Note: the PDK is modified. The flow below ran on IHP SG13G2 with a modified .lib file, in which the cells' delays, pin capacitances and power were randomly rescaled. The results are therefore not those of the original IHP SG13G2. The other PDK files (.lef, .gds, wire RC) are unchanged.

## src/rtl/ov_write.sv

```systemverilog
// OV7670 frame capture controller: drives AL422B FIFO wen/wrst from camera VSYNC and handshakes with the reader.
// Optional macro OV_WRITE_LINE_CHECK_EN adds a per-frame HREF line counter that drives frame_error.
module ov_write #(
  parameter int WRST_CYCLES = 16,
  parameter int FRAME_LINES = 240
) (
  input  logic clk_24MHz,
  input  logic rst_n,
  input  logic initialized,
  input  logic vsync,
  input  logic href,
  input  logic frame_read,
  output logic wen,
  output logic wrst,
  output logic new_frame,
  output logic frame_error
);

  localparam int CW = (WRST_CYCLES > 1) ? $clog2(WRST_CYCLES) : 1;

  localparam logic [2:0] S_IDLE     = 3'd0;
  localparam logic [2:0] S_WAIT_VS  = 3'd1;
  localparam logic [2:0] S_WRST     = 3'd2;
  localparam logic [2:0] S_WAIT_ACT = 3'd3;
  localparam logic [2:0] S_CAPTURE  = 3'd4;
  localparam logic [2:0] S_DONE     = 3'd5;
  localparam logic [2:0] S_ACK      = 3'd6;
  localparam logic [2:0] S_READING  = 3'd7;

  logic [2:0]    r_state;
  logic [CW-1:0] r_wrst_cnt;
  logic          r_wen;
  logic          r_wrst;
  logic          r_new_frame;
  logic          r_vs_s1;
  logic          r_vs_s2;
  logic          r_vs_d;
  logic          w_vs_rise;
  logic          w_vs_fall;
  logic          w_abort;

  // Two-flop synchronizer plus one history flop so edges are seen on clean copies only.
  always_ff @(posedge clk_24MHz or negedge rst_n) begin
    if (!rst_n) begin
      r_vs_s1 <= 1'b0;
      r_vs_s2 <= 1'b0;
      r_vs_d  <= 1'b0;
    end else begin
      r_vs_s1 <= vsync;
      r_vs_s2 <= r_vs_s1;
      r_vs_d  <= r_vs_s2;
    end
  end

  assign w_vs_rise = r_vs_s2 & ~r_vs_d;
  assign w_vs_fall = ~r_vs_s2 & r_vs_d;

  // Losing camera init aborts everything except a frame the reader already owns.
  assign w_abort = ~initialized && (r_state != S_ACK) && (r_state != S_READING);

  always_ff @(posedge clk_24MHz or negedge rst_n) begin
    if (!rst_n) begin
      r_state     <= S_IDLE;
      r_wrst_cnt  <= '0;
      r_wen       <= 1'b0;
      r_wrst      <= 1'b1;
      r_new_frame <= 1'b0;
    end else if (w_abort) begin
      r_state <= S_IDLE;
      r_wen   <= 1'b0;
      r_wrst  <= 1'b1;
    end else begin
      case (r_state)
        S_IDLE: begin
          if (frame_read) r_state <= S_WAIT_VS;
        end
        S_WAIT_VS: begin
          if (w_vs_rise) begin
            r_state    <= S_WRST;
            r_wrst     <= 1'b0;
            r_wrst_cnt <= '0;
          end
        end
        S_WRST: begin
          if (r_wrst_cnt == CW'(WRST_CYCLES - 1)) begin
            r_wrst  <= 1'b1;
            r_state <= S_WAIT_ACT;
          end else begin
            r_wrst_cnt <= r_wrst_cnt + 1'b1;
          end
        end
        S_WAIT_ACT: begin
          if (w_vs_fall) begin
            r_state <= S_CAPTURE;
            r_wen   <= 1'b1;
          end
        end
        S_CAPTURE: begin
          if (w_vs_rise) begin
            r_state <= S_DONE;
            r_wen   <= 1'b0;
          end
        end
        S_DONE: begin
          r_new_frame <= 1'b1;
          r_state     <= S_ACK;
        end
        S_ACK: begin
          if (!frame_read) begin
            r_new_frame <= 1'b0;
            r_state     <= S_READING;
          end
        end
        S_READING: begin
          r_wen  <= 1'b0;
          r_wrst <= 1'b1;
          if (frame_read) r_state <= S_IDLE;
        end
        default: r_state <= S_IDLE;
      endcase
    end
  end

  // The output gate keeps the FIFO write port shut whenever the reader owns the buffer.
  assign wen       = r_wen & frame_read & ~r_new_frame;
  assign wrst      = r_wrst;
  assign new_frame = r_new_frame;

`ifdef OV_WRITE_LINE_CHECK_EN
  logic       r_hs_s1;
  logic       r_hs_s2;
  logic       r_hs_d;
  logic [8:0] r_line_cnt;
  logic       r_frame_error;
  logic       w_hs_rise;
  logic       w_enter_capture;
  logic       w_frame_done;

  assign w_hs_rise       = r_hs_s2 & ~r_hs_d;
  assign w_enter_capture = initialized && (r_state == S_WAIT_ACT) && w_vs_fall;
  assign w_frame_done    = initialized && (r_state == S_DONE);

  always_ff @(posedge clk_24MHz or negedge rst_n) begin
    if (!rst_n) begin
      r_hs_s1       <= 1'b0;
      r_hs_s2       <= 1'b0;
      r_hs_d        <= 1'b0;
      r_line_cnt    <= 9'd0;
      r_frame_error <= 1'b0;
    end else begin
      r_hs_s1 <= href;
      r_hs_s2 <= r_hs_s1;
      r_hs_d  <= r_hs_s2;
      if (w_enter_capture) begin
        r_line_cnt <= 9'd0;
      end else if ((r_state == S_CAPTURE) && w_hs_rise && (r_line_cnt != 9'd511)) begin
        r_line_cnt <= r_line_cnt + 9'd1;
      end
      if (w_frame_done) r_frame_error <= (r_line_cnt != 9'(FRAME_LINES));
    end
  end

  assign frame_error = r_frame_error;
`else
  logic w_unused_cfg;
  assign w_unused_cfg = href | (FRAME_LINES < 0);
  assign frame_error  = 1'b0;
`endif

endmodule

```

## config.mk

```make
export PLATFORM = ihp-sg13g2
export DESIGN_NAME = ov_write
export DESIGN_NICKNAME = d
export VERILOG_FILES = /design/src/rtl/ov_write.sv
export SDC_FILE = /design/constraint.sdc
export NUM_CORES = 1
export LEC_CHECK = 0
export ABC_AREA = 1
export BUFFER_PORTS_ARGS = -buffer_cell sg13g2_buf_2
export CAP_MARGIN = 15
export CORE_AREA = 20 20 83 86
export DETAILED_ROUTE_END_ITERATION = 12
export DIE_AREA = 0 0 103 106
export LIB_FILES = /design/modified/sg13g2_stdcell_typ_1p20V_25C.lib
export SLEW_MARGIN = 20
export SYNTH_ARGS = -nofsm -noshare
export SYNTH_HDL_FRONTEND = slang
export SYNTH_SLANG_ARGS = --single-unit
```

## constraint.sdc

```tcl
create_clock -name clk_24MHz -period 3.2 [get_ports clk_24MHz]
set_clock_uncertainty 0.15 [all_clocks]
set_input_delay 0.48 -clock clk_24MHz [delete_from_list [all_inputs] [get_ports clk_24MHz]]
set_output_delay 0.48 -clock clk_24MHz [all_outputs]
set_load 0.01 [all_outputs]
```

## ihp-sg13g2_excerpts/config.mk

```make
# Excerpt of ihp-sg13g2/config.mk
# A value set with ?= is a default, which the design's own settings replace.
export DONT_USE_CELLS += \
sg13g2_lgcp_1 \
sg13g2_sighold \
sg13g2_slgcp_1 \
sg13g2_dfrbp_2
export IO_PLACER_V ?= Metal2
export IO_PLACER_H ?= Metal3
export MIN_ROUTING_LAYER    ?= Metal2
export MAX_ROUTING_LAYER    ?= Metal5
```

## ihp-sg13g2_excerpts/tech.lef

```lef
# Excerpt of ihp-sg13g2/lef/sg13g2_tech.lef
LAYER Metal1
  TYPE ROUTING ;
  DIRECTION HORIZONTAL ;
  PITCH 0.42 ;
  WIDTH 0.16 ;
END Metal1
LAYER Metal2
  TYPE ROUTING ;
  DIRECTION VERTICAL ;
  PITCH 0.48 ;
  WIDTH 0.20 ;
END Metal2
LAYER Metal3
  TYPE ROUTING ;
  DIRECTION HORIZONTAL ;
  PITCH 0.42 ;
  WIDTH 0.20 ;
END Metal3
LAYER Metal4
  TYPE ROUTING ;
  DIRECTION VERTICAL ;
  PITCH 0.48 ;
  WIDTH 0.20 ;
END Metal4
LAYER Metal5
  TYPE ROUTING ;
  DIRECTION HORIZONTAL ;
  PITCH 0.42 ;
  WIDTH 0.20 ;
END Metal5
# Excerpt of ihp-sg13g2/lef/sg13g2_stdcell.lef
SITE CoreSite
  CLASS CORE ;
  SIZE 0.48 BY 3.78 ;
END CoreSite
```

## ihp-sg13g2_excerpts/setRC.tcl

```tcl
# Excerpt of ihp-sg13g2/setRC.tcl
# Resistance in kohm and capacitance in pF, per um of wire. Final timing uses extracted values instead.
set_layer_rc -layer Metal2 -resistance 2.53519E-03 -capacitance 1.69121E-04
set_layer_rc -layer Metal3 -resistance 1.54329E-03 -capacitance 1.82832E-04
set_layer_rc -layer Metal4 -resistance 6.31424E-04 -capacitance 1.66454E-04
set_layer_rc -layer Metal5 -resistance 6.84051E-04 -capacitance 8.57431E-05
set_wire_rc -signal -resistance 2.07259E-03 -capacitance 1.73072E-04
set_wire_rc -clock -resistance 2.48603E-03 -capacitance 1.44812E-04
```

## ihp-sg13g2_excerpts/modified/cells.lib

```liberty
/* Modified .lib (not the original IHP SG13G2 values) */
/* An excerpt, not the whole library; the values are the modified ones that the flow read. Cells:
   for some kinds of gate, the type with the most instances after synthesis (run 1). It also covers
   part of the worst setup path after layout (run 1). Some of that path's arcs have their delay
   table, with only the index points near the path's slews and loads. The other tables are samples,
   cut to their first index points. Everything else is left out. */
/* /design/modified/sg13g2_stdcell_typ_1p20V_25C.lib (modified) */
library (sg13g2_stdcell_typ_1p20V_25C) {
  delay_model : table_lookup;
  capacitive_load_unit (1,pf);
  leakage_power_unit : "1pW";
  time_unit : "1ns";
  voltage_unit : "1V";
  nom_voltage : 1.2;
  power_lut_template (POWER_7x7ds1) {
    variable_1 : input_transition_time;
    variable_2 : total_output_net_capacitance;
  }
  lu_table_template (TIMING_DELAY_7x7ds1) {
    variable_1 : input_net_transition;
    variable_2 : total_output_net_capacitance;
  }
  power_lut_template (passive_POWER_7x1ds1) {
    variable_1 : input_transition_time;
  }
  cell (sg13g2_a21oi_1) {
    area : 9.072;
    cell_leakage_power : 135.083;
    pin (Y) {
      direction : "output";
      function : "!((A1*A2)+B1)";
      max_capacitance : 0.3;
      timing () {
        related_pin : "A1";
        timing_sense : negative_unate;
        timing_type : combinational;
        cell_rise (TIMING_DELAY_7x7ds1) {
          index_1 ("0.0186, 0.0966, 0.174");
          index_2 ("0.001, 0.0234");
          values ( \
            "0.0375282, 0.142962", \
            "0.0581182, 0.16893", \
            "0.0693893, 0.190762" \
          );
        }
      }
      internal_power () {
        related_pin : "B1";
        rise_power (POWER_7x7ds1) {
          index_1 ("0.0186, 0.0966, 0.174");
          index_2 ("0.001, 0.0234, 0.039");
          values ( \
            "0.00238116, 0.00285625, 0.00281243", \
            "0.00231805, 0.00259201, 0.00264301", \
            "0.00248156, 0.00251073, 0.00257391" \
          );
        }
      }
    }
    pin (A1) {
      direction : "input";
      capacitance : 0.00367698;
    }
    pin (A2) {
      direction : "input";
      capacitance : 0.00372038;
    }
    pin (B1) {
      direction : "input";
      capacitance : 0.00351151;
    }
  }
  cell (sg13g2_buf_2) {
    area : 9.072;
    pin (X) {
      direction : "output";
      function : "A";
      max_capacitance : 0.6;
      timing () {
        related_pin : "A";
        timing_sense : positive_unate;
        timing_type : combinational;
        cell_rise (TIMING_DELAY_7x7ds1) {
          index_1 ("0.0186, 0.0966");
          index_2 ("0.001, 0.0468");
          values ( \
            "0.0712067, 0.160277", \
            "0.118756, 0.209198" \
          );
        }
      }
    }
    pin (A) {
      direction : "input";
      capacitance : 0.00243591;
    }
  }
  cell (sg13g2_buf_8) {
    area : 23.5872;
    cell_leakage_power : 1059.82;
    pin (X) {
      direction : "output";
      function : "A";
      max_capacitance : 2.4;
    }
    pin (A) {
      direction : "input";
      capacitance : 0.00796618;
    }
  }
  cell (sg13g2_dfrbpq_1) {
    area : 48.9888;
    cell_leakage_power : 1015.93;
    pin (Q) {
      direction : "output";
      function : "IQ";
      max_capacitance : 0.3;
      timing () {
        related_pin : "CLK";
        timing_sense : non_unate;
        timing_type : rising_edge;
        cell_rise (TIMING_DELAY_7x7ds1) {
          index_1 ("0.0186, 0.0966");
          index_2 ("0.001, 0.0234");
          values ( \
            "0.12505, 0.177245", \
            "0.155106, 0.207762" \
          );
        }
      }
    }
    pin (CLK) {
      direction : "input";
      capacitance : 0.00276968;
      internal_power () {
        rise_power (passive_POWER_7x1ds1) {
          index_1 ("0.0186, 0.0966");
          values ( \
            "0.00872697, 0.0084218" \
          );
        }
      }
    }
    pin (D) {
      direction : "input";
      capacitance : 0.00141962;
    }
    pin (RESET_B) {
      direction : "input";
      capacitance : 0.00508666;
    }
    ff (IQ,IQN) {
      clear : "RESET_B'";
      clocked_on : "CLK";
      next_state : "D";
    }
  }
  cell (sg13g2_inv_1) {
    area : 5.4432;
    cell_leakage_power : 108.366;
    pin (Y) {
      direction : "output";
      function : "!(A)";
      max_capacitance : 0.3;
      timing () {
        related_pin : "A";
        timing_sense : negative_unate;
        timing_type : combinational;
        cell_fall (TIMING_DELAY_7x7ds1) {
          index_1 ("0.0186, 0.0966, 0.174");
          index_2 ("0.001, 0.0234");
          values ( \
            "0.015907, 0.0577186", \
            "0.0317474, 0.09428", \
            "0.0403254, 0.121516" \
          );
        }
      }
    }
    pin (A) {
      direction : "input";
      capacitance : 0.00263805;
    }
  }
  cell (sg13g2_mux2_1) {
    area : 18.144;
    cell_leakage_power : 524.702;
    pin (X) {
      direction : "output";
      function : "(!S*A0)+(S*A1)";
      max_capacitance : 0.3;
      timing () {
        related_pin : "A0";
        timing_sense : positive_unate;
        timing_type : combinational;
        cell_rise (TIMING_DELAY_7x7ds1) {
          index_1 ("0.0186, 0.0966, 0.174");
          index_2 ("0.001, 0.0234, 0.039");
          values ( \
            "0.0692086, 0.131073, 0.169959", \
            "0.100319, 0.162475, 0.201445", \
            "0.121489, 0.184428, 0.223523" \
          );
        }
      }
    }
    pin (A0) {
      direction : "input";
      capacitance : 0.0030308;
    }
    pin (A1) {
      direction : "input";
      capacitance : 0.00314422;
    }
    pin (S) {
      direction : "input";
      capacitance : 0.00550484;
    }
  }
  cell (sg13g2_nand2_1) {
    area : 7.2576;
    cell_leakage_power : 89.3702;
    pin (Y) {
      direction : "output";
      function : "!(A*B)";
      max_capacitance : 0.3;
      timing () {
        related_pin : "A";
        timing_sense : negative_unate;
        timing_type : combinational;
        cell_rise (TIMING_DELAY_7x7ds1) {
          index_1 ("0.0186, 0.0966, 0.174");
          index_2 ("0.001, 0.0234");
          values ( \
            "0.0245354, 0.0938091", \
            "0.047202, 0.139874", \
            "0.0585136, 0.176373" \
          );
        }
      }
    }
    pin (A) {
      direction : "input";
      capacitance : 0.00366513;
    }
    pin (B) {
      direction : "input";
      capacitance : 0.00378221;
    }
  }
  cell (sg13g2_nor2_1) {
    area : 7.2576;
    cell_leakage_power : 159.213;
    pin (Y) {
      direction : "output";
      function : "!(A+B)";
      max_capacitance : 0.3;
      internal_power () {
        related_pin : "B";
        rise_power (POWER_7x7ds1) {
          index_1 ("0.0186, 0.0966");
          index_2 ("0.001, 0.0234, 0.039");
          values ( \
            "0.00154586, 0.001835, 0.00183673", \
            "0.00148813, 0.00165971, 0.00168429" \
          );
        }
      }
    }
    pin (A) {
      direction : "input";
      capacitance : 0.00279743;
    }
    pin (B) {
      direction : "input";
      capacitance : 0.00268554;
    }
  }
  cell (sg13g2_nor3_1) {
    area : 9.072;
    pin (Y) {
      direction : "output";
      function : "!(A+B+C)";
      max_capacitance : 0.3;
      timing () {
        related_pin : "B";
        timing_sense : negative_unate;
        timing_type : combinational;
        cell_rise (TIMING_DELAY_7x7ds1) {
          index_1 ("0.0186, 0.0966");
          index_2 ("0.001, 0.0234");
          values ( \
            "0.0720421, 0.272867", \
            "0.0974477, 0.301883" \
          );
        }
      }
    }
    pin (A) {
      direction : "input";
      capacitance : 0.0027701;
    }
    pin (B) {
      direction : "input";
      capacitance : 0.00278048;
    }
    pin (C) {
      direction : "input";
      capacitance : 0.00266686;
    }
  }
  cell (sg13g2_o21ai_1) {
    area : 9.072;
    cell_leakage_power : 286.206;
    pin (Y) {
      direction : "output";
      function : "!((A1+A2)*B1)";
      max_capacitance : 0.3;
      timing () {
        related_pin : "A1";
        timing_sense : negative_unate;
        timing_type : combinational;
        cell_rise (TIMING_DELAY_7x7ds1) {
          index_1 ("0.0186, 0.0966");
          index_2 ("0.001, 0.0234");
          values ( \
            "0.0608258, 0.203501", \
            "0.086767, 0.232989" \
          );
        }
      }
    }
    pin (A1) {
      direction : "input";
      capacitance : 0.00360756;
    }
    pin (A2) {
      direction : "input";
      capacitance : 0.00357444;
    }
    pin (B1) {
      direction : "input";
      capacitance : 0.0034343;
    }
  }
  cell (sg13g2_tielo) {
    area : 7.2576;
    cell_leakage_power : 72.8885;
    pin (L_LO) {
      direction : "output";
      function : "0";
    }
  }
  cell (sg13g2_xnor2_1) {
    area : 14.5152;
    cell_leakage_power : 299.941;
    pin (Y) {
      direction : "output";
      function : "!(A^B)";
      max_capacitance : 0.3;
      timing () {
        related_pin : "A";
        timing_sense : non_unate;
        timing_type : combinational;
        cell_rise (TIMING_DELAY_7x7ds1) {
          index_1 ("0.0186, 0.0966");
          index_2 ("0.001, 0.0234");
          values ( \
            "0.0435169, 0.149132", \
            "0.0655502, 0.174866" \
          );
        }
      }
    }
    pin (A) {
      direction : "input";
      capacitance : 0.00640884;
    }
    pin (B) {
      direction : "input";
      capacitance : 0.00580067;
    }
  }
}
```

# results with the modified .lib
After elaboration in Yosys (flattened, before gate mapping):

Cells that the tools add are included.

* flip-flop bits (word level): 13
* bits in latches: 0
* RAM bits: 0
* ROM bits: 0
* input bits: 6
* output and inout port bits: 4
* logic and storage cells: 71
* memories: 0

* add/sub/neg operators: 1
* multipliers: 0
* divide/modulo/power cells: 0
* $lt $le $gt $ge: 0
* eq/ne operators: 20
* shift operators: 0
* multiplexer cells: 21
* bitwise gates (word level): 9
* reductions and logical operators: 12

Operators with widths (number)
* $ne 3x3->1 const B: 9
* $mux 3: 8
* $pmux 3 s8: 1
* $eq 3x3->1 const B: 4
* $reduce_and 3->1: 3
* $mux 4: 2
* $pmux 4 s2: 1
* $reduce_bool 4->1: 2
* $reduce_and 7->1: 1
* $eq 3x2->1 const B: 2
* $mux 1: 6
* $ne 2x2->1 const B: 3
* $pmux 1 s3: 2
* $not 1->1: 5
* $add 4x1->4 const B: 1
* $and 1x1->1: 4
* $eq 4x4->1 const B: 1
* $reduce_and 4->1: 1
* $reduce_bool 2->1: 2
* $eq 3x1->1 const B: 1
* $logic_not 3->1: 1
* $logic_and 1x1->1: 2
* $pmux 1 s2: 1

Depth between registers and ports, before layout:

Gate-level depths: netlist (run 1).

* depth after elaboration: 5
* mapped depth: 10
* gate-level depth less buffers: 9

Worst setup path after synthesis (run 1):

No wires, ideal clock.

* path type: input to output
* from: input frame_read
* to: output wen
* arrival time: 0.652 ns
* data required time: 2.570 ns
* setup slack: 1.918 ns
* stages on the path: 2
* buffers on the path: 0
* path through: inv_1 > nor3_1

* word-level cells in the longest chain between the ends: 2

Ends and longest elaborated chain
* start, declared: RTL line 12 `input logic frame_read,`
* $and 1x1->1 (2 in a row): RTL line 125 `assign wen = r_wen & frame_read & ~r_new_frame;`
* end, declared: RTL line 13 `output logic wen,`

No other way between the ends.

Worst setup path in the final report (run 1):

Ends and elaborated chain as after synthesis.

Use of the excerpt's cells after synthesis (run 1):

Cells by type
* a21oi_1: number 16, total area 145.2 um2
* dfrbpq_1: number 13, total area 636.9 um2
* nor2_1: number 13, total area 94.3 um2
* nand2_1: number 12, total area 87.1 um2
* inv_1: number 10, total area 54.4 um2
* nor3_1: number 6, total area 54.4 um2
* buf_8: number 2, total area 47.2 um2
* o21ai_1: number 2, total area 18.1 um2
* mux2_1: number 1, total area 18.1 um2
* xnor2_1: number 1, total area 14.5 um2
* tielo: number 1, total area 7.3 um2
* other types (16): number 29, total area 342.8 um2
* all cells: number 106, total area 1520.4 um2

Cell delays on the worst setup path of the routed design (run 1):

With extracted wires. A load is pins plus wire; the timer also models wire resistance, so a delay can differ from the table's value at that load.

* path type: input to output
* arrival at the input port: 0.4800 ns

Arcs
* buf_2: arc A to X, edges rise to rise, wire delay to the input 0.0000 ns, input slew 0.0001 ns, fanout 2, load capacitance 0.0080 pF, cell delay 0.0734 ns, arrival at the output 0.5535 ns
* inv_1: arc A to Y, edges rise to fall, wire delay to the input 0.0001 ns, input slew 0.0341 ns, fanout 2, load capacitance 0.0072 pF, cell delay 0.0317 ns, arrival at the output 0.5852 ns
* nor3_1: arc B to Y, edges fall to rise, wire delay to the input 0.0000 ns, input slew 0.0242 ns, fanout 1, load capacitance 0.0039 pF, cell delay 0.1002 ns, arrival at the output 0.6854 ns
* buf_2: arc A to X, edges rise to rise, wire delay to the input 0.0000 ns, input slew 0.0884 ns, fanout 1, load capacitance 0.0128 pF, cell delay 0.1369 ns, arrival at the output 0.8224 ns

* arrival time: 0.8226 ns
* data required time: 2.5700 ns
* setup slack: 1.7474 ns

# results with the modified .lib
==> results of run 1 <==
-- how the worst max path moves through the flow --
stage                    endpoint  slack [ps]
finish                        wen        1750
floorplan                     wen        1920
global placement    r_wrst_cnt[2]        1740
detailed placement  r_wrst_cnt[1]        1720
global route                  wen        1690
CTS                           wen        1740
-- metal layers --
layer / part of all wire, % / up-vias
Metal5: 0 / -
Metal4: 1.7 / 0
Metal3: 47 / 10
Metal2: 51 / 301
Metal1: - / 368
-- cell families after synthesis --
group                     Yosys count  synth area share (%)
and+or+nand+nor                    48                 27.69
AOI/OAI and AO/OA                  22                 14.08
buffers and inverters              19                 12.77
DFF                                13                 41.89
xor gates and xnor gates            2                 1.909
muxes                               1                 1.193
other                               1                0.4774
-- metrics by stage --
stage / instance area [um^2] / setup slack [ps] / hold slack (ps)
2_1_floorplan: 1520 / 1918 / -3.936
3_3_place_gp: 1506 / 1736 / -2.267
3_5_place_dp: 1506 / 1721 / 1.932
4_1_cts: 1539 / 1741 / 23.81
5_1_grt: 1539 / 1688 / 32.78
6_report: 1539 / 1747 / 21.88
-- power groups by stage --
stage	Clock, W	Combinational [W]	Sequential, W
6_report	0.0000520	0.000232	0.000252
5_1_grt	0.0000598	0.000264	0.000257
4_1_cts	0.0000551	0.000231	0.000253
3_5_place_dp	0	0.000230	0.000258
3_3_place_gp	0	0.000227	0.000256
2_1_floorplan	0	0.000236	0.000247
-- cell type report --
cell class	instances	area (um^2)	share of cell area (%)
multi-input cells	73	682.2	44.34
tie cells	1	7.258	0.4717
repair buffers	10	85.28	5.542
clock buffers	3	27.22	1.769
clock inverters	1	5.443	0.3538
flip-flops and latches	13	636.9	41.39
inverters	15	94.35	6.132
-- cells in the final DEF, fill, tap and decap left out --
cell type  instances
tielo              1
nor3_1             6
buf_2             10
nor2_1            13
nor3_2             1
nand3_1            2
nand4_1            1
nor2_2             2
mux2_1             1
nor2b_1            4
a21oi_2            2
nand2b_1           2
nor2b_2            1
nand2_2            2
buf_1              3
a21oi_1           16
inv_1             11
o21ai_1            2
a22oi_1            2
inv_2              4
dfrbpq_1          13
xnor2_1            1
nand2_1           12
xor2_1             1
inv_4              1
nand2b_2           2
-- state kept, by name, summed over array words and instances (netlist names) --
signal,cells
r_wrst_cnt,4
wrst,1
new_frame,1
r_wen,1
r_vs_d,1
r_vs_s1,1
r_state,3
r_vs_s2,1
-- critical path, delay by kind of cell --
kind,cells,cell delay (ps)
buffers and inverters,3,240
AND/OR/NAND/NOR,1,100
==> summary.log, run 1 <==
INFO  run_status     outcome=completed
INFO  floorplanning  die_w=103um
INFO  critical_path  reg2reg_from=r_state[1]
INFO  critical_path  crit_path_max_fanout=2
INFO  drt            drt-vias-per-instance=5.853
INFO  synth          synth_warnings=1
INFO  sta            timing.final.hold_violations=0
INFO  synth          syn-mean-instance-area=14.34um^2
INFO  sta            worst_pin_slew=264.5ps
INFO  sta            timing.final.crit_share=45.39%
INFO  critical_path  worst_r2r_endpoint=r_wrst_cnt[1]
INFO  global_routing global_route.overflow_total=0
INFO  global_routing pin_count_of_the_biggest_net_entering_global_routing=9
INFO  global_routing number_of_antenna_violations_at_the_first_check_in_global_routing=0
INFO  power          switching_share=40.00%
INFO  synth          netlist.top_cell.by_area=dfrbpq_1
INFO  sta            timing.setup.tns=0ps
INFO  power          fin_total_pwr=0.0005359W
INFO  synth          synthDistinctLibCells=27
INFO  critical_path  class_of_the_most_critical_setup_path=primary input to primary output
INFO  critical_path  reg2reg_depth=9
INFO  global_routing grt_pass1_vias=694
INFO  synth          yosys-top-cells-area=dfrbpq_1, a21oi_1, nor2_1
INFO  global_routing grtUsagemetal2=7.678%
INFO  power          internal-power=0.0003214W
INFO  power          clockPowerShare=9.7%
INFO  floorplanning  std_cell_rows=16
INFO  sta            drv_fanout=0
INFO  critical_path  critical-path-top-cell-by-count=buf_2
INFO  final_layout   fraction_of_final_layout_cells_with_drive_strength_greater_than_1=21.55%
INFO  placement      placedCellCount=112
INFO  synth          synth_ff_type=dfrbpq_1
INFO  drt            wl_metal4=36um
INFO  global_routing grt_pass1_wl=3830um
INFO  drt            finalWirelength=2161um
INFO  critical_path  setup.worst_path.end_class=primary output
INFO  sta            timing.final.max_slew_violations=0
INFO  clock_network  postCtsSetupBuffers=0
INFO  critical_path  worst_ep_required_time=2570ps
INFO  clock_network  cts.repair.resized=0
INFO  floorplanning  die_area=10,920um^2
INFO  synth          share_of_the_synthesized_area_in_the_top_cell_type=41.89%
INFO  floorplanning  core_area=3774um^2
INFO  clock_network  cts.reportedPaths.clkPinSlew=90ps
INFO  synth          synth.ff_latch_count=13
INFO  synth          synth.most_common_cell=a21oi_1
INFO  sta            slew_headroom=89.45%
INFO  final_layout   areaGrowthSynthToFinish=1.193%
INFO  drt            detail_route.wirelength.metal2=1098um
INFO  critical_path  worst_ep_arrival_time=820ps
INFO  final_layout   num-nets-final=123
INFO  synth          syn-instance-count=106
INFO  sta            report.final.setup_viol=0
INFO  placement      place.port_buffers=7
INFO  final_layout   final_cell_count_no_fill=116
INFO  final_layout   postLayoutCoreUtil=40.77%
INFO  synth          netlist_top_cells_count=a21oi_1, dfrbpq_1, nor2_1, nand2_1, inv_1
INFO  drt            drt-initial-drc-count=38
INFO  drt            route.antenna.remaining_nets=0
INFO  drt            via_count=679
INFO  floorplanning  initial_standard_cell_utilization_of_the_core=40.29%
INFO  synth          synth_seq_area_share=41.89%
INFO  drt            first_pass_iters=4
INFO  power          seqPwrFrac=47.0%
INFO  clock_network  cts_tree=built
INFO  clock_network  insertion_delay=220ps
INFO  final_layout   filler_cells=249
INFO  power          power.leakage=188.6nW
INFO  clock_network  cts_made_buffers=3
INFO  power          switchingPower=0.0002144W
INFO  floorplanning  tap_cells=0
INFO  drt            metal3RoutedLength=1025um
INFO  final_layout   diodes=0
INFO  placement      hpwlAfterDp=1755um
INFO  critical_path  worst_path_max_delay_cell=buf_2
INFO  critical_path  worstSetupStartpoint=frame_read
INFO  clock_network  cts.sinks=13
INFO  power          p_comb_share=43.3%
INFO  critical_path  critPathMaxStageDelay=140ps
INFO  global_routing groute.layer.metal4.usage=0%
INFO  clock_network  cts_root_buffer=buf_2
INFO  min_path       min_from=r_vs_s1
INFO  synth          post_synth_instance_area=1520um^2
INFO  sta            rsz0062_at_grt=no
INFO  global_routing grt_use_metal3=5.332%
INFO  critical_path  ff2ff_setup_slack=1810ps
INFO  sta            achievable-frequency=688.4MHz
INFO  placement      routabilityCongestion=0.4842
INFO  min_path       hold_end=r_vs_s2
INFO  power          worst_ir_drop_vdd=1.293mV
INFO  global_routing gr-usage-all-layers=3.169%
INFO  clock_network  clock_tree.htree_level_count=1
INFO  run            maxCapViolCount=0
INFO  clock_network  cts_hold_buf=0
INFO  min_path       hold_depth=0
INFO  power          power_density=348.3nW/um^2
INFO  sta            fin_crit=1453ps
INFO  synth          synthesis.nets=112
INFO  critical_path  critical_path.cell_chain=buf_2, inv_1, nor3_1, buf_2
INFO  drt            drt_drc_violations_left=0
INFO  floorplanning  io_pins=10
INFO  global_routing global_route.peak_usage_layer=Metal2
INFO  drt            avgRoutedWirePerCell=18.63um
INFO  critical_path  startpoint_class=primary input
INFO  floorplanning  die_y=106um
INFO  clock_network  deepest_clock_path_buffer_count=2
INFO  min_path       timing.hold.worst.class=register to register
Power figures use the tool's default switching activity.
==> run 2: changes to the inputs <==
--- a/config.mk
+++ b/config.mk
@@ -5,7 +5,7 @@
 export SDC_FILE = /design/constraint.sdc
 export NUM_CORES = 1
 export LEC_CHECK = 0
-export ABC_AREA = 1
+export ABC_AREA = 0
 export BUFFER_PORTS_ARGS = -buffer_cell sg13g2_buf_2
 export CAP_MARGIN = 15
 export CORE_AREA = 20 20 83 86
==> constraint.sdc (replaced) <==
create_clock -name clk_24MHz -period 1.4 [get_ports clk_24MHz]
set_clock_uncertainty 0.15 [all_clocks]
set_input_delay 0.21 -clock clk_24MHz [delete_from_list [all_inputs] [get_ports clk_24MHz]]
set_output_delay 0.21 -clock clk_24MHz [all_outputs]
set_load 0.01 [all_outputs]
# results with the modified .lib
==> summary.log, run 2 <==
INFO  floorplanning  die_w=103um
INFO  synth          synth_ff_type=dfrbpq_1
INFO  drt            detail_route.wirelength.metal2=1168um
INFO  sta            timing.final.hold_violations=0
INFO  floorplanning  die_y=106um
INFO  critical_path  startpoint_class=register
INFO  drt            drt-vias-per-instance=6.216
INFO  clock_network  postCtsSetupBuffers=0
INFO  placement      routabilityCongestion=0.4728
INFO  final_layout   areaGrowthSynthToFinish=5.905%
INFO  power          power.leakage=196.0nW
INFO  global_routing pin_count_of_the_biggest_net_entering_global_routing=9
INFO  power          worst_ir_drop_vdd=6.318mV
INFO  min_path       timing.hold.worst.class=register to register
INFO  final_layout   diodes=0
INFO  critical_path  worst_ep_arrival_time=1200ps
INFO  synth          synth.ff_latch_count=13
INFO  synth          synth_warnings=1
INFO  global_routing grt_pass1_vias=650
INFO  critical_path  reg2reg_from=r_state[1]
INFO  power          power_density=646.9nW/um^2
INFO  drt            avgRoutedWirePerCell=21.20um
INFO  synth          yosys-top-cells-area=dfrbpq_1, o21ai_1, a22oi_1
INFO  drt            route.antenna.remaining_nets=0
INFO  final_layout   num-nets-final=109
INFO  floorplanning  initial_standard_cell_utilization_of_the_core=36.63%
INFO  synth          synth_seq_area_share=46.07%
INFO  placement      place.port_buffers=7
INFO  clock_network  clock_tree.htree_level_count=1
INFO  clock_network  cts.sinks=13
INFO  synth          share_of_the_synthesized_area_in_the_top_cell_type=46.07%
INFO  run            maxCapViolCount=0
INFO  critical_path  worstSetupStartpoint=r_state[1]
INFO  placement      hpwlAfterDp=1651um
INFO  clock_network  deepest_clock_path_buffer_count=2
INFO  synth          synthesis.nets=96
INFO  critical_path  critPathMaxStageDelay=200ps
INFO  synth          netlist_top_cells_count=dfrbpq_1, o21ai_1, inv_1, a22oi_1, nand2_1
INFO  final_layout   post-route-cell-area=1464um^2
INFO  clock_network  cts_root_buffer=buf_2
INFO  clock_network  cts_made_buffers=3
INFO  global_routing number_of_antenna_violations_at_the_first_check_in_global_routing=0
INFO  final_layout   largest_reg_flops=4
INFO  synth          synthDistinctLibCells=26
INFO  clock_network  insertion_delay=220ps
INFO  critical_path  crit_path_max_fanout=8
INFO  drt            via_count=634
INFO  final_layout   registers.top_by_ff_count=r_wrst_cnt
INFO  critical_path  class_of_the_most_critical_setup_path=register to register
INFO  drt            drt-initial-drc-count=83
INFO  synth          synth.most_common_cell=dfrbpq_1
INFO  final_layout   fraction_of_final_layout_cells_with_drive_strength_greater_than_1=17.65%
INFO  sta            report.final.setup_viol=0
INFO  clock_network  cts_tree=built
INFO  sta            timing.setup.tns=0ps
INFO  final_layout   reg.largest.list=r_wrst_cnt (4), r_state (3)
INFO  sta            timing.final.max_slew_violations=0
INFO  critical_path  critical_path.cell_chain=buf_4, nor2b_2, a21oi_1, nor2_2, nand4_1, a22oi_1
INFO  drt            finalWirelength=2162um
INFO  global_routing global_route.overflow_total=0
INFO  floorplanning  core_area=3774um^2
INFO  sta            achievable-frequency=822.0MHz
INFO  global_routing grt_pass1_wl=3729um
INFO  sta            timing.final.crit_share=86.89%
INFO  critical_path  worst_ep_required_time=1380ps
INFO  placement      dpl-instance-area=1415um^2
INFO  min_path       min_from=r_vs_s1
INFO  sta            worst_pin_slew=170.3ps
INFO  floorplanning  std_cell_rows=16
INFO  run_status     outcome=completed
INFO  critical_path  worst_path_max_delay_cell=dfrbpq_1
INFO  drt            wl_metal4=21um
INFO  drt            first_pass_iters=4
INFO  drt            drt_drc_violations_left=0
INFO  critical_path  setup.worst_path.end_class=register
INFO  final_layout   layout_commonest_cell=dfrbpq_1
INFO  sta            fin_crit=1216ps
INFO  sta            drv_fanout=0
INFO  floorplanning  tap_cells=0
INFO  sta            rsz0062_at_grt=no
INFO  floorplanning  die_area=10,920um^2
INFO  drt            metal3RoutedLength=973um
INFO  global_routing gr-usage-all-layers=3.073%
INFO  sta            slew_headroom=93.21%
INFO  synth          netlist.top_cell.by_area=dfrbpq_1
INFO  synth          post_synth_instance_area=1383um^2
INFO  floorplanning  io_pins=10
INFO  clock_network  cts.reportedPaths.clkPinSlew=90ps
INFO  synth          syn-instance-count=90
INFO  synth          syn-mean-instance-area=15.36um^2
INFO  final_layout   layout.cells.most_common_list=dfrbpq_1, o21ai_1, buf_2, inv_1
-- run 2: logic make-up (layout without fill, tap and decap cells) --
logic type / Yosys count / in the layout / share of synthesized area (%)
AND/OR/NAND/NOR: 36 / 36 / 24.54
AO/OA/AOI/OAI: 23 / 23 / 16.13
buffers and inverters: 14 / 26 / 9.057
flip-flops: 13 / 13 / 46.07
multiplexers: 2 / 2 / 2.625
other: 1 / 1 / 0.5250
XOR/XNOR: 1 / 1 / 1.050
-- run 2: layout make-up --
| class | count | area (um^2) |
|---|---|---|
| clock buffer | 3 | 27.22 |
| fill | 243 | 2310 |
| multi-input combinational | 62 | 613.3 |
| timing repair buffer | 12 | 117.9 |
| clock inverter | 1 | 5.443 |
| inverter | 10 | 56.25 |
| tie | 1 | 7.258 |
| sequential | 13 | 636.9 |
-- run 2: what timing repair did --
action | CTS | global route
hold buffers | 1 | 0
hold endpoints to repair | 1 | 0
gates resized for setup | 0 | 0
-- run 2: path summary, 6_finish.rpt --
path	endpoint	slack, ps	cells past startpoint
worst max-delay path	r_wrst_cnt[3]	180	6
worst min-delay path	r_vs_s2	20	0
worst max register to register	r_wrst_cnt[3]	180	6
worst min register to register	r_vs_s2	20	0
max in group asynchronous	r_vs_d	780	2
min in group asynchronous	wrst	80	1
-- run 2: per-layer routing --
metal | track usage [%] | up-vias | part of all wire [%]
Metal2 | 7.678 | 292 | 54
Metal4 | 0 | 0 | 0.97
Metal5 | 0 | - | 0
Metal3 | 5.003 | 5 | 45
Metal1 | - | 337 | -
-- run 2: where the power goes --
group	internal, W	switching (W)
clock network	0.0000447	0.0000743
registers	0.000476	0.0000731
logic	0.000113	0.000166
total	0.000634	0.000313
-- run 2: metrics by stage --
| stage | power, W | util (%) | hold slack [ps] | setup WS (ps) | instances |
|---|---|---|---|---|---|
| global route | 0.001009 | 38.80 | 25.34 | 62.68 | 102 |
| finish | 0.0009472 | 38.80 | 16.24 | 183.5 | 102 |
| detailed placement | 0.0008341 | 37.50 | -3.443 | 109.2 | 97 |
| CTS | 0.0009499 | 38.80 | 17.85 | 177.9 | 102 |
| floorplan | 0.0007867 | - | -3.936 | 331.9 | 90 |
| global placement | 0.0008252 | 37.50 | -3.141 | 148.0 | 97 |
-- run 2: critical path, delay by kind of cell, from the launching register on --
kind / cells / cell delay, ps
buffers and inverters: 1 / 170
AND/OR/NAND/NOR: 3 / 480
AO/OA/AOI/OAI: 2 / 120
flip-flops: 1 / 200
==> run 3: changes to the inputs <==
--- a/config.mk
+++ b/config.mk
@@ -11,6 +11,7 @@
 export CORE_AREA = 20 20 83 86
 export DETAILED_ROUTE_END_ITERATION = 12
 export DIE_AREA = 0 0 103 106
+export GPL_TIMING_DRIVEN = 0
 export LIB_FILES = /design/modified/sg13g2_stdcell_typ_1p20V_25C.lib
 export SLEW_MARGIN = 20
 export SYNTH_ARGS = -nofsm -noshare
# results with the modified .lib
==> summary.log, run 3 (synthesis gave the netlist of run 2 again) <==
INFO  run_status     outcome=completed
INFO  final_layout   layout_commonest_cell=dfrbpq_1
INFO  critical_path  worst_ep_required_time=1390ps
INFO  floorplanning  tap_cells=0
INFO  floorplanning  core_area=3774um^2
INFO  critical_path  reg2reg_from=r_state[0]
INFO  power          power.leakage=194.3nW
INFO  power          p_comb_share=33.8%
INFO  critical_path  critPathMaxStageDelay=210ps
INFO  critical_path  worstSetupStartpoint=r_state[0]
INFO  critical_path  cp_top_family=simple AND/OR/NAND/NOR gates
INFO  power          switching_share=32.60%
INFO  global_routing pin_count_of_the_biggest_net_entering_global_routing=9
INFO  placement      routabilityCongestion=0.4718
INFO  run            maxCapViolCount=0
INFO  drt            finalWirelength=2230um
INFO  power          power_density=648.9nW/um^2
INFO  placement      hpwlAfterDp=1714um
INFO  final_layout   multi_input_comb_area=613.3um^2
INFO  final_layout   fraction_of_final_layout_cells_with_drive_strength_greater_than_1=19.81%
INFO  critical_path  critical-path-top-cell-by-count=nand4_1
INFO  drt            avgRoutedWirePerCell=21.04um
INFO  sta            drv_fanout=0
INFO  critical_path  cp_num_buf_inv=2
INFO  clock_network  cts_root_buffer=buf_2
INFO  floorplanning  die_w=103um
INFO  critical_path  setup.worst_path.end_class=register
INFO  global_routing number_of_antenna_violations_at_the_first_check_in_global_routing=0
INFO  critical_path  worst_r2r_endpoint=r_state[0]
INFO  floorplanning  die_y=106um
INFO  clock_network  deepest_clock_path_buffer_count=2
INFO  global_routing grt_pass1_vias=651
INFO  final_layout   num-nets-final=113
INFO  drt            route.antenna.remaining_nets=0
INFO  drt            drt_drc_violations_left=0
INFO  placement      place.port_buffers=7
INFO  sta            rsz0062_at_grt=no
INFO  power          seqPwrFrac=54.1%
INFO  min_path       min_from=r_vs_s1
INFO  final_layout   areaGrowthSynthToFinish=10.50%
INFO  clock_network  clock_tree.htree_level_count=1
INFO  critical_path  worst_ep_arrival_time=1320ps
INFO  drt            first_pass_iters=4
INFO  critical_path  crit_path_max_fanout=8
INFO  final_layout   layout.cells.most_common_list=dfrbpq_1, buf_2, o21ai_1, inv_1
INFO  clock_network  cts_tree=built
INFO  clock_network  cts_made_buffers=3
INFO  min_path       hold_depth=0
INFO  critical_path  worst_path_max_delay_cell=dfrbpq_1
INFO  sta            fin_crit=1332ps
INFO  final_layout   diodes=0
INFO  power          worst_ir_drop_vdd=5.934mV
INFO  floorplanning  std_cell_rows=16
INFO  sta            report.final.setup_viol=0
INFO  floorplanning  die_area=10,920um^2
INFO  drt            via_count=644
INFO  drt            drt-initial-drc-count=75
INFO  clock_network  cts.sinks=13
INFO  final_layout   largest_reg_flops=4
INFO  sta            timing.final.hold_violations=0
INFO  sta            achievable-frequency=750.5MHz
INFO  clock_network  cts.reportedPaths.clkPinSlew=100ps
INFO  sta            timing.final.max_slew_violations=0
INFO  final_layout   registers.top_by_ff_count=r_wrst_cnt
INFO  power          switchingPower=0.0003232W
INFO  final_layout   regArea=636.9um^2
INFO  floorplanning  initial_standard_cell_utilization_of_the_core=36.63%
INFO  critical_path  startpoint_class=register
INFO  min_path       hold_end=r_vs_s2
INFO  critical_path  critical_path.cell_chain=buf_4, buf_2, nand4_1, nand4_1, or2_1, mux2_1
INFO  sta            worst_pin_slew=279.8ps
INFO  sta            timing.setup.tns=0ps
INFO  critical_path  class_of_the_most_critical_setup_path=register to register
INFO  drt            drt-vias-per-instance=6.075
INFO  final_layout   postLayoutCoreUtil=40.48%
INFO  sta            timing.final.crit_share=95.18%
INFO  final_layout   reg.largest.list=r_wrst_cnt (4), r_state (3)
INFO  global_routing grt_pass1_wl=3636um
INFO  sta            slew_headroom=88.84%
INFO  critical_path  reg2reg_depth=6
INFO  critical_path  ff2ff_setup_slack=70ps
INFO  power          clockPowerShare=12.2%
INFO  clock_network  insertion_delay=220ps
INFO  global_routing gr-usage-all-layers=3.054%
INFO  global_routing global_route.overflow_total=0
INFO  final_layout   filler_cells=237
INFO  floorplanning  io_pins=10
INFO  power          internal-power=0.0006679W
INFO  min_path       timing.hold.worst.class=register to register
run 3: cell count changes in the layout (fill, tap and decap cells not counted):
cell / delta
buf_1: +1
buf_2: +1
buf_8: +2
run 3: worst max-delay path by stage:
stage          depth (start not counted)             to
2_1_floorplan                          6     r_state[0]
3_3_place_gp                           6     r_state[0]
3_5_place_dp                           6     r_state[0]
4_1_cts                                7  r_wrst_cnt[3]
5_1_grt                                7     r_state[0]
6_report                               6     r_state[0]
run 3: cell type report:
class | instances | share of cell area [%]
multi-input cells | 62 | 40.14
tie cells | 1 | 0.4751
clock buffers | 3 | 1.781
clock inverters | 1 | 0.3563
plain buffers | 4 | 4.513
repair buffers | 12 | 7.363
flip-flops and latches | 13 | 41.69
inverters | 10 | 3.682
run 3: through the flow:
stage	area [um^2]	hold WS [ps]	std cells	total power, W	setup slack [ps]
after floorplan	1383	-3.936	90	0.0007867	331.9
after detailed placement	1475	-1.854	101	0.0008689	2.018
after CTS	1526	19.80	106	0.0009871	26.91
after global routing	1528	25.63	106	0.001049	2.390
after global placement	1446	-3.302	97	0.0008516	141.8
final	1528	18.59	106	0.0009913	67.53
run 3: repair_timing:
item                                   in CTS  in global routing
pin swaps                                   0                  2
gates cloned                                0                  0
hold buffers                                1                  0
gates resized for setup                     1                  1
setup buffers                               0                  0
endpoints found under the hold margin       1                  0
setup endpoints to repair                   1                  4
run 3: worst register-to-register path, stage by stage (launching register included):
cell      delay, ps
dfrbpq_1        210
buf_4           150
buf_2           170
nand4_1         170
nand4_1         120
or2_1           140
mux2_1          140
run 3: power groups by stage:
stage	registers, W	logic, W	clock network, W
after global routing	0.000541	0.000367	0.000142
after CTS	0.000536	0.000328	0.000124
after detailed placement	0.000547	0.000322	0
final	0.000536	0.000335	0.000121
after global placement	0.000545	0.000307	0
after floorplan	0.000533	0.000254	0
run 3: routing by layer:
layer   GRT usage (%)  up-vias  routed length, um
Metal2          7.218      281               1174
Metal5              0        -                  0
Metal3          5.267       16               1002
Metal1              -      347                  -
Metal4              0        0                 53
